## src/rtl/reg_window_ctrl.sv

```systemverilog
// SPARC V8 register-window controller: CWP/WIM state, SAVE/RESTORE/RETT/trap moves, and a
// registered rs1/rs2/rd translation to physical indices. Define BANKED_GLOBALS_EN for banked globals.
module reg_window_ctrl #(
    parameter int NWIN  = 8,
    parameter int NGSET = 4,
    parameter int PAW   = 8
) (
    input  logic            clk,
    input  logic            rst_n,
    input  logic            save,
    input  logic            restore,
    input  logic            rett,
    input  logic            trap_entry,
    input  logic            wr_cwp,
    input  logic [4:0]      cwp_in,
    input  logic            wr_wim,
    input  logic [NWIN-1:0] wim_in,
    input  logic [1:0]      gsel,
    input  logic [4:0]      addr_a,
    input  logic [4:0]      addr_b,
    input  logic [4:0]      addr_d,
    input  logic            addr_vld,
    output logic [PAW-1:0]  phys_a,
    output logic [PAW-1:0]  phys_b,
    output logic [PAW-1:0]  phys_d,
    output logic            phys_vld,
    output logic [4:0]      cwp,
    output logic [NWIN-1:0] wim,
    output logic            win_ovf,
    output logic            win_unf,
    output logic            win_err
);

`ifdef BANKED_GLOBALS_EN
    localparam int unsigned GBASE = 32'(8 * NGSET);
`else
    localparam int unsigned GBASE = 32'd8;
`endif
    localparam int unsigned WSPAN    = 32'(16 * NWIN);
    localparam logic [4:0]  CWP_LAST = 5'(NWIN - 1);

    logic [4:0]      cwp_q, cwp_d, cwp_dec, cwp_inc;
    logic [NWIN-1:0] wim_q, wim_d;
    logic [PAW-1:0]  phys_a_q, phys_b_q, phys_d_q;
    logic [PAW-1:0]  phys_a_d, phys_b_d, phys_d_d;
    logic [PAW-1:0]  goff;
    logic            vld_q;
    logic            ovf_q, ovf_d, unf_q, unf_d, err_q, err_d;
    logic            dec_hit, inc_hit, cwp_in_bad, gsel_bad;

    // Window offset wraps modulo the whole windowed span, so the ins of window w alias
    // the outs of window w+1 for any NWIN, including non-powers of two.
    function automatic logic [PAW-1:0] xlate(input logic [4:0] r, input logic [4:0] c,
                                             input logic [PAW-1:0] g);
        int unsigned off;
        if (r < 5'd8) return g + PAW'(r);
        off = (32'(c) * 32'd16 + 32'(r) - 32'd8) % WSPAN;
        return PAW'(GBASE + off);
    endfunction

`ifdef BANKED_GLOBALS_EN
    assign gsel_bad = (32'(gsel) >= 32'(NGSET));
    assign goff     = gsel_bad ? '0 : PAW'({gsel, 3'b000});
`else
    logic unused_gsel;
    assign unused_gsel = ^gsel;
    assign gsel_bad    = 1'b0;
    assign goff        = '0;
`endif

    assign cwp_dec    = (cwp_q == 5'd0) ? CWP_LAST : cwp_q - 5'd1;
    assign cwp_inc    = (cwp_q == CWP_LAST) ? 5'd0 : cwp_q + 5'd1;
    assign dec_hit    = |(wim_q & (NWIN'(1) << cwp_dec));
    assign inc_hit    = |(wim_q & (NWIN'(1) << cwp_inc));
    assign cwp_in_bad = (32'(cwp_in) >= 32'(NWIN));

    // NOTE: every variable gets a default before the priority chain so no latch is inferred.
    always_comb begin
        cwp_d = cwp_q;
        ovf_d = 1'b0;
        unf_d = 1'b0;
        err_d = 1'b0;
        if (trap_entry) begin
            cwp_d = cwp_dec;
        end else if (rett || (restore && !save)) begin
            if (inc_hit) unf_d = 1'b1;
            else         cwp_d = cwp_inc;
        end else if (save && restore) begin
            err_d = 1'b1;
        end else if (save) begin
            if (dec_hit) ovf_d = 1'b1;
            else         cwp_d = cwp_dec;
        end else if (wr_cwp) begin
            if (cwp_in_bad) err_d = 1'b1;
            else            cwp_d = cwp_in;
        end
        if (addr_vld && gsel_bad) err_d = 1'b1;
        wim_d    = wr_wim ? wim_in : wim_q;
        // Translation uses the pre-edge CWP; a same-cycle move affects the next lookup.
        phys_a_d = xlate(addr_a, cwp_q, goff);
        phys_b_d = xlate(addr_b, cwp_q, goff);
        phys_d_d = xlate(addr_d, cwp_q, goff);
    end

    // NOTE: sequential state is updated with non-blocking assignments only.
    always_ff @(posedge clk or negedge rst_n) begin
        if (!rst_n) begin
            cwp_q    <= '0;
            wim_q    <= '0;
            phys_a_q <= '0;
            phys_b_q <= '0;
            phys_d_q <= '0;
            vld_q    <= 1'b0;
            ovf_q    <= 1'b0;
            unf_q    <= 1'b0;
            err_q    <= 1'b0;
        end else begin
            cwp_q    <= cwp_d;
            wim_q    <= wim_d;
            phys_a_q <= phys_a_d;
            phys_b_q <= phys_b_d;
            phys_d_q <= phys_d_d;
            vld_q    <= addr_vld;
            ovf_q    <= ovf_d;
            unf_q    <= unf_d;
            err_q    <= err_d;
        end
    end

    assign cwp      = cwp_q;
    assign wim      = wim_q;
    assign phys_a   = phys_a_q;
    assign phys_b   = phys_b_q;
    assign phys_d   = phys_d_q;
    assign phys_vld = vld_q;
    assign win_ovf  = ovf_q;
    assign win_unf  = unf_q;
    assign win_err  = err_q;

endmodule

```

## config.mk

```make
export PLATFORM = ihp-sg13g2
export DESIGN_NAME = reg_window_ctrl
export DESIGN_NICKNAME = d
export VERILOG_FILES = /design/src/rtl/reg_window_ctrl.sv
export SDC_FILE = /design/constraint.sdc
export NUM_CORES = 1
export LEC_CHECK = 0
export ABC_AREA = 1
export BUFFER_PORTS_ARGS = -buffer_cell sg13g2_buf_2
export CORE_AREA = 35 35 130 133
export DETAILED_ROUTE_END_ITERATION = 12
export DIE_AREA = 0 0 165 168
export MAX_ROUTING_LAYER = Metal4
export PLACE_DENSITY = 0.66
export SKIP_CTS_REPAIR_TIMING = 1
export SLEW_MARGIN = 0
export SYNTH_ARGS = -nofsm -noshare
export SYNTH_HDL_FRONTEND = slang
export SYNTH_SLANG_ARGS = --single-unit
```

## constraint.sdc

```tcl
create_clock -name clk -period 1.8 [get_ports clk]
set_clock_uncertainty 0.15 [all_clocks]
set_input_delay 0.09 -clock clk [delete_from_list [all_inputs] [get_ports clk]]
set_output_delay 0.09 -clock clk [all_outputs]
set_load 0.01 [all_outputs]
```

==> impl_summary.md, run 1 <==
Clocking
Clock-pin slew was measured on the worst setup and hold paths at 40 ps. The number of clock sinks is 41. The CTS root buffer is sg13g2_buf_4.

The longest clock path from root to sink contains 2 buffers. TritonCTS built the clock tree. The maximum level of the CTS H-tree is 3. The clock reaches the later pin of the worst-skew pair after approximately 230 ps. The CTS buffer count is 9.

Routing
Before antenna repair, the detailed router went through 4 iterations. The final route contains ~1.8k vias. After detailed routing, the number of vias per cell comes to 5.229. The post-detailed-route count of antenna-violating nets is 0. In the routed design, unresolved DRC markers number 0. Dividing the detail-routed wire length by the instance count gives around 26 µm.

The first routing iteration left ~80 violations. After detailed routing, the total wire length is around 9100 µm.

Setup path
The depth of the worst register-to-register path is 13. The required time of the critical path is between 1500 and 2000 ps. The type of element launching the critical path is a flop. The element type at the critical path end is a flop. In this run the worst setup path terminates at cwp[1]. The capture instance of the worst register-to-register path is cwp[1]. Setup slack on the worst reg-to-reg path comes out at between 150 and 200 ps.

Of all nets on the critical path, the largest fanout is 8. The worst register-to-register path begins at cwp[1]. The critical path is of the reg2reg type.

The critical path starts at cwp[1]. For the worst setup path, the data arrival time is 1610 ps.

Synthesis
The combinational family with the most area after synthesis is simple AND/OR/NAND/NOR gates. The portion of synthesized area spent on multiplexers is between 2 and 2.5%. The synthesized area per cell is approximately 16 µm².

The number of distinct library cells after synthesis is 21. Summing every instance area after synthesis gives 3524 µm². The synthesized netlist devotes 6.746% of its cell area to compound gates. The simple-gate area share of the yosys netlist is between 20 and 30%. For this run, the number of Yosys warnings is 1. The part of the Yosys area used for sequential elements is about 57%. The flip-flop and latch count after synthesis is 41. The synthesized instance count is about 210. Of the total synthesized cell area, the portion taken by XOR and XNOR cells is 0.8239%. Synthesis produced a netlist with a net count of around 250.

STA
The final-report setup violation count is 0. For the pin with the worst max-slew slack, the measured transition is 256.5 ps. Setup repair after global routing could not meet its margin everywhere.

The number of max-fanout violations in the final report was 0. The final number of hold-violating endpoints is 0. The max-slew violation total from the final report was 0. The smallest clock period supported by the final layout is computed as roughly 1600 ps. The worst pin sits at a relative slew slack of 89.77%.

Timing would allow up to 608.1 MHz. The summed negative setup slack over all endpoints is 0 ps. The worst path uses 91.36% of the clock period. The final worst-path setup slack is 155.6 ps.

Global routing
The global route total overflow is 0. The maximum number of pins on one net before global-route repair is 9. The via count of the first global-routing pass is ~1.8k. Global routing consumed, over all layers together, around 5.7% of the routing resources. The first global-routing pass estimated ~12,000 µm of wire.

The number of antenna violations at the first check in global routing is 0.

Hold path
The worst hold path belongs to the class in2reg.

Die
The count of boundary I/O pins is 80. The floorplan step set the die width to 165 µm. The vertical die dimension is roughly 170 µm.

The effective utilization at floorplan is between 30% and 40%. For this floorplan the total number of well-tap instances is 0. After floorplanning, the core was divided into 25 placement rows. The area of the core is just under 9000 µm². The overall die area is 27,720 µm².

Power and ir drop
The part of the power in the clock network is 13.8%. The highest ir drop seen on vdd is 8872 µV. The share of power burned in combinational logic is between 30 and 40%. Sequential cells account for between 50 and 60% of the total power. The static leakage is between 200 and 300 nW.

The internal power is approximately 2.1 mW. Net switching is 29.49% of the power. The total power divided by cell area is slightly below 600 nW/µm². Summed over all nets, the switching power comes to 0.8692 mW.

Cells and area
The area of all placed cells without fillers is between 5000 and 6000 µm². The count of filler cells inserted in the layout is around 500. Compared with the post-synthesis result, the final layout area differs by 42.38%. In the final layout, the share of cells above drive strength 1 is approximately 29%. The count of antenna diodes in the layout is 0. The net total in the final layout is around 390.

The area of all sequential standard cells is 2009 µm². The footprint of the multi-input gates is 1339 µm².

Placement
The routability congestion estimate from global placement is between 0.6 and 0.7. Port buffering added between 70 and 80 buffers. The placed instances occupy a cell area of around 4300 µm². The worst setup slack before clock tree synthesis is between 100 and 150 ps. The HPWL after detailed placement is between 7000 and 8000 µm.

Job
The number of max-cap violations is 0.

Outcome
The flow ran to the end, and the final reports show no timing, DRC or antenna violations.
==> through the flow <==
| stage | power, mW | utilization, % | hold WS (ps) | cells |
|---|---|---|---|---|
| after CTS | 2.919 | 49.58 | -214.0 | 317 |
| after detailed placement | 2.507 | 47.70 | 32.07 | 301 |
| after global routing | 3.126 | 56.14 | 12.67 | 353 |
| after global placement | 2.495 | 47.70 | 31.83 | 301 |
| after floorplan | 2.177 | - | -27.77 | 214 |
| final | 2.947 | 56.14 | 8.220 | 353 |
==> worst min path at each step <==
stage	cells after the start	from	slack, ps	to
after floorplan	0	addr_a[0]	-30	phys_a[0]
after global placement	1	addr_b[1]	30	phys_b[1]
after detailed placement	1	addr_d[0]	30	phys_d[0]
after CTS	1	addr_d[0]	-210	phys_d[0]
after global routing	5	cwp_in[2]	10	cwp[2]
final	4	trap_entry	8	win_unf
==> metal layers <==
layer | routed length (µm) | track usage [%]
Metal2 | 4530 | 8.983
Metal3 | 4506 | 7.592
Metal4 | 107 | 0
Metal5 | 0 | -
==> registers in the layout, indices dropped and copies added (netlist names) <==
signal	count
phys_a	8
win_unf	1
win_ovf	1
phys_d	8
phys_b	8
phys_vld	1
wim	8
cwp	5
win_err	1
==> layout make-up <==
type / instances / area share, %
inverters: 22 / 2.423
clock inverters: 7 / 0.7595
flip-flops and latches: 41 / 40.04
multi-input cells: 148 / 26.69
repair buffers: 126 / 27.49
clock buffers: 9 / 2.604
==> logic make-up (layout without fill, tap and decap cells) <==
| logic type | Yosys count | after routing |
|---|---|---|
| AOI/OAI and AO/OA | 25 | 25 |
| and+or+nand+nor | 117 | 117 |
| DFF | 41 | 41 |
| buffers and inverters | 25 | 164 |
| xor gates and xnor gates | 2 | 2 |
| muxes | 4 | 4 |
==> power groups by stage <==
stage	combinational, mW	sequential [mW]	clock (mW)
floorplan	0.590	1.59	0
detailed placement	0.945	1.56	0
finish	0.991	1.55	0.406
CTS	0.950	1.55	0.419
global route	1.10	1.56	0.461
global placement	0.934	1.56	0
==> Yosys cell counts <==
cell,count,area (µm²)
sg13g2_a21oi_1,6,54.43
sg13g2_and2_1,2,18.14
sg13g2_a221oi_1,2,29.03
sg13g2_xor2_1,2,29.03
sg13g2_o21ai_1,17,154.2
sg13g2_mux2_1,4,72.58
sg13g2_dfrbpq_1,41,2009
sg13g2_nor2b_2,1,12.70
sg13g2_nor3_1,5,45.36
sg13g2_inv_1,21,114.3
sg13g2_nor2_2,4,43.55
sg13g2_nor4_1,2,21.77
sg13g2_nand2_2,11,119.8
sg13g2_nand2b_1,5,45.36
sg13g2_nand2_1,37,268.5
sg13g2_buf_1,1,7.258
sg13g2_nor2_1,23,166.9
sg13g2_nand3_1,20,181.4
sg13g2_nand4_1,7,76.20
sg13g2_inv_2,1,7.258
sg13g2_buf_8,2,47.17
==> cells in the final DEF, fill, tap and decap left out <==
master / n
sg13g2_a21oi_1: 6
sg13g2_nand4_1: 7
sg13g2_inv_2: 1
sg13g2_nor2_1: 23
sg13g2_nor2b_2: 1
sg13g2_nand2_2: 11
sg13g2_mux2_1: 4
sg13g2_a221oi_1: 2
sg13g2_buf_2: 77
sg13g2_and2_1: 2
sg13g2_nor4_1: 2
sg13g2_dlygate4sd3_1: 35
sg13g2_buf_4: 10
sg13g2_nor3_1: 5
sg13g2_xor2_1: 2
sg13g2_nand2b_1: 5
sg13g2_nand2_1: 37
sg13g2_nor2_2: 4
sg13g2_buf_1: 13
sg13g2_o21ai_1: 17
sg13g2_dfrbpq_1: 41
sg13g2_inv_1: 28
sg13g2_nand3_1: 20
==> worst max-delay path: stages (launching register included) <==
cell and delay [ps]:
sg13g2_dfrbpq_1 270, sg13g2_nand2_2 110, sg13g2_nor2b_2 90, sg13g2_nand2_2 80
sg13g2_nand2_2 50, sg13g2_nand2_2 110, sg13g2_nand4_1 70, sg13g2_nand2_1 70
sg13g2_nor2_2 70, sg13g2_nand2_2 70, sg13g2_nand2_2 80, sg13g2_nand3_1 210
sg13g2_nand2_1 70, sg13g2_nand2_1 50
(Power assumes the default switching activity.)
==> run 2: changes to the inputs <==
--- a/config.mk
+++ b/config.mk
@@ -11,7 +11,7 @@
 export DETAILED_ROUTE_END_ITERATION = 12
 export DIE_AREA = 0 0 165 168
 export MAX_ROUTING_LAYER = Metal4
-export PLACE_DENSITY = 0.66
+export PLACE_DENSITY_LB_ADDON = 0.15
 export SKIP_CTS_REPAIR_TIMING = 1
 export SLEW_MARGIN = 0
 export SYNTH_ARGS = -nofsm -noshare
==> run 2 against run 1 <==
Non-clock buffer count down 1. Register-to-register slack about the same. Global-route usage hardly changed. Critical path depth down 1. Final area decreased by 0.25%. Worst setup slack gained 11 ps. Hold slack worse by 3.8 ps. Cell count down 0.28%. First-iteration DRC count increased by 9.0%. Critical endpoint is now cwp[3]. Highest routed layer unchanged.
==> impl_summary.md, run 2 (synthesized netlist as in run 1, its figures left out) <==
Setup path
The top fanout value on the critical path is 7 (-1). In this run the critical register-to-register path is captured at cwp[3]. The critical path arrival came to 1590 ps (-20 ps). The critical path class is reg2reg. The element type at the critical path end is a flop. The required time of the critical path is 1760 ps (about the same). The worst register-to-register path begins at cwp[2]. The depth of the worst register-to-register path came to 12 (-1).

The type of element launching the critical path is a flop. The setup slack of the worst register-to-register path is 170 ps (about the same).

Clocking
The CTS buffer count is 9 (unchanged). The maximum level of the CTS H-tree is 3 (unchanged). The clock latency at the later pin of the worst-skew pair came to 230 ps (about the same).

Clock tree synthesis selected as its root buffer the cell sg13g2_buf_4. TritonCTS built the clock tree. The clock edge transition at the registers on the reported setup and hold paths is 50 ps (about the same). The clock tree buffer depth was 2 (unchanged). The number of clock sinks is 41 (unchanged).

Cells and area
The footprint of the multi-input gates is 1339 µm² (unchanged). The count of filler cells inserted in the layout is 525 (+2.7%). Leaving out fill and tap cells, the most frequent cells in the layout are sg13g2_buf_2, sg13g2_dfrbpq_1, sg13g2_nand2_1, sg13g2_dlygate4sd3_1, sg13g2_inv_1. Relative to the synthesized area, the layout overhead comes to 42.02%. The fraction of final layout cells with drive strength greater than 1 is 29.55% (+0.084 points).

The net total in the final layout is 386 (-0.26%). The area of all sequential standard cells is 2009 µm² (unchanged). The area of all placed cells without fillers came to 5004 µm² (-0.25%). The commonest non-fill, non-tap cell in the layout is sg13g2_buf_2. The final cell count without fillers is 352 (-0.28%).

The count of antenna diodes in the layout is 0 (unchanged).

Global routing
The global-route wire length before repair is 12,230 µm (+0.59%). The global route total overflow was 0 (unchanged). The number of antenna violations at the first check in global routing was 0 (unchanged).

The maximum number of pins on one net before global-route repair is 9 (unchanged). The total global-route track usage is 5.679% (about the same). The via count of the first global-routing pass is 1,719 (-1.8%).

STA
The number of max-fanout violations in the final report came to 0 (unchanged). The max-slew violation total from the final report is 0 (unchanged). The summed negative setup slack over all endpoints was 0 ps (unchanged). The final worst-path setup slack is 166.2 ps (+10.58 ps).

The maximum clock frequency is 612.1 MHz (+0.65%). The clock period minus final worst setup slack is 1634 ps (-10.58 ps). The final-report setup violation count is 0 (unchanged).

The post-route fraction of the period consumed by the critical path was 90.77% (-0.59 points). Setup repair after global routing left no endpoint under its margin. The max-slew headroom at the worst pin came to 90.42% (+0.65 points). The transition time of the tightest slew-check pin is 240.3 ps (-16.27 ps).

The final number of hold-violating endpoints came to 0 (unchanged).

Routing
The via-per-instance ratio was 5.037 (-3.7%). The remaining routing DRC violations is 0 (unchanged). The total wire length after detailed routing is 8898 µm (-2.7%). The number of iterations in the first detailed-routing pass came to 4 (unchanged). The mean routed wirelength per cell is 25.28 µm (-2.4%). The number of vias after detailed routing is 1,773 (-4.0%). The number of DRC markers in iteration 0 is 85 (+9.0%).

The post-detailed-route count of antenna-violating nets is 0 (unchanged).

Job
The number of max-cap violations is 0 (unchanged).

Hold path
The path class of the tightest hold or removal check is in2reg. The worst hold path terminates at win_unf. In this run the most critical hold path is launched from trap_entry. The worst hold path stage count is 4 (unchanged).

Die
The area of the core is 8936 µm² (unchanged). The overall die area was 27,720 µm² (unchanged). The vertical die dimension is 168 µm (unchanged). The effective utilization at floorplan came to 39.43% (unchanged). The count of boundary I/O pins is 80 (unchanged). The number of well-tap cells placed is 0 (unchanged).

The floorplan die width is 165 µm (unchanged). The number of standard-cell rows in the floorplan was 25 (unchanged).

Placement
The placed standard-cell area is 4248 µm² (-0.34%). The number of input and output port buffers inserted came to 77 (unchanged). The worst setup slack before clock tree synthesis is 161.3 ps (+39.57 ps).

The routability congestion estimate from global placement is 0.6466 (-5.6%). The number of cells in the design after placement was 299 (-0.66%). The HPWL after detailed placement is 7166 µm (-1.2%).

Power and ir drop
The highest ir drop seen on vdd came to 5864 µV (-34%). The overall power is 2.926 mW (-0.72%). The static leakage is 274.9 nW (-0.66%). The total power divided by cell area came to 584.7 nW/µm² (-0.47%).

Outcome
The flow ran to the end, and the final reports show no timing, DRC or antenna violations.
run 2: cell count changes in the layout (fill, tap and decap cells not counted), sizes merged:
cell  delta
buf      -1
run 2: how the worst max path moves through the flow:
| stage | slack [ps] | to | startpoint |
|---|---|---|---|
| after global placement | 200 | cwp[1] | cwp[2] |
| after global routing | 20 | cwp[4] | cwp[2] |
| after detailed placement | 160 | cwp[3] | cwp[2] |
| after CTS | 130 | cwp[3] | cwp[2] |
| after floorplan | 360 | cwp[0] | cwp[0] |
| final | 170 | cwp[3] | cwp[2] |
run 2: per-layer routing:
layer / GRT usage [%] / up-vias / part of all wire, % / wire length, µm
Metal1: - / 1012 / - / -
Metal2: 9.316 / 753 / 51 / 4548
Metal3: 7.336 / 8 / 48 / 4300
Metal5: - / - / 0 / 0
Metal4: 0 / 0 / 0.55 / 49
run 2: final cells by class:
class	count	share of cell area [%]
repair buffers	125	27.27
clock buffers	9	2.611
inverters	22	2.466
flip-flops and latches	41	40.14
multi-input cells	148	26.76
clock inverters	7	0.7614
run 2: critical path, stage by stage, from the launching register on:
cell and delay, ps:
sg13g2_dfrbpq_1 270, sg13g2_nand3_1 190, sg13g2_nand2_1 70, sg13g2_nand3_1 130, sg13g2_nand2_2 70, sg13g2_nor2_1 40
sg13g2_nand2_1 40, sg13g2_nand2_1 50, sg13g2_nor2_1 60, sg13g2_nand2_1 90, sg13g2_a21oi_1 180, sg13g2_nand3_1 110
sg13g2_nand2_1 60
run 2: per-stage QoR:
stage	utilization, %	hold slack (ps)
after floorplan	-	-27.77
after global placement	47.53	31.40
after detailed placement	47.53	31.45
after CTS	49.42	-215.0
after global routing	56.00	17.70
final	56.00	4.444
run 2: power breakdown:
part / internal, mW / total [mW] / switching (mW)
clock network: 0.195 / 0.402 / 0.207
registers: 1.47 / 1.55 / 0.0851
logic: 0.408 / 0.970 / 0.562
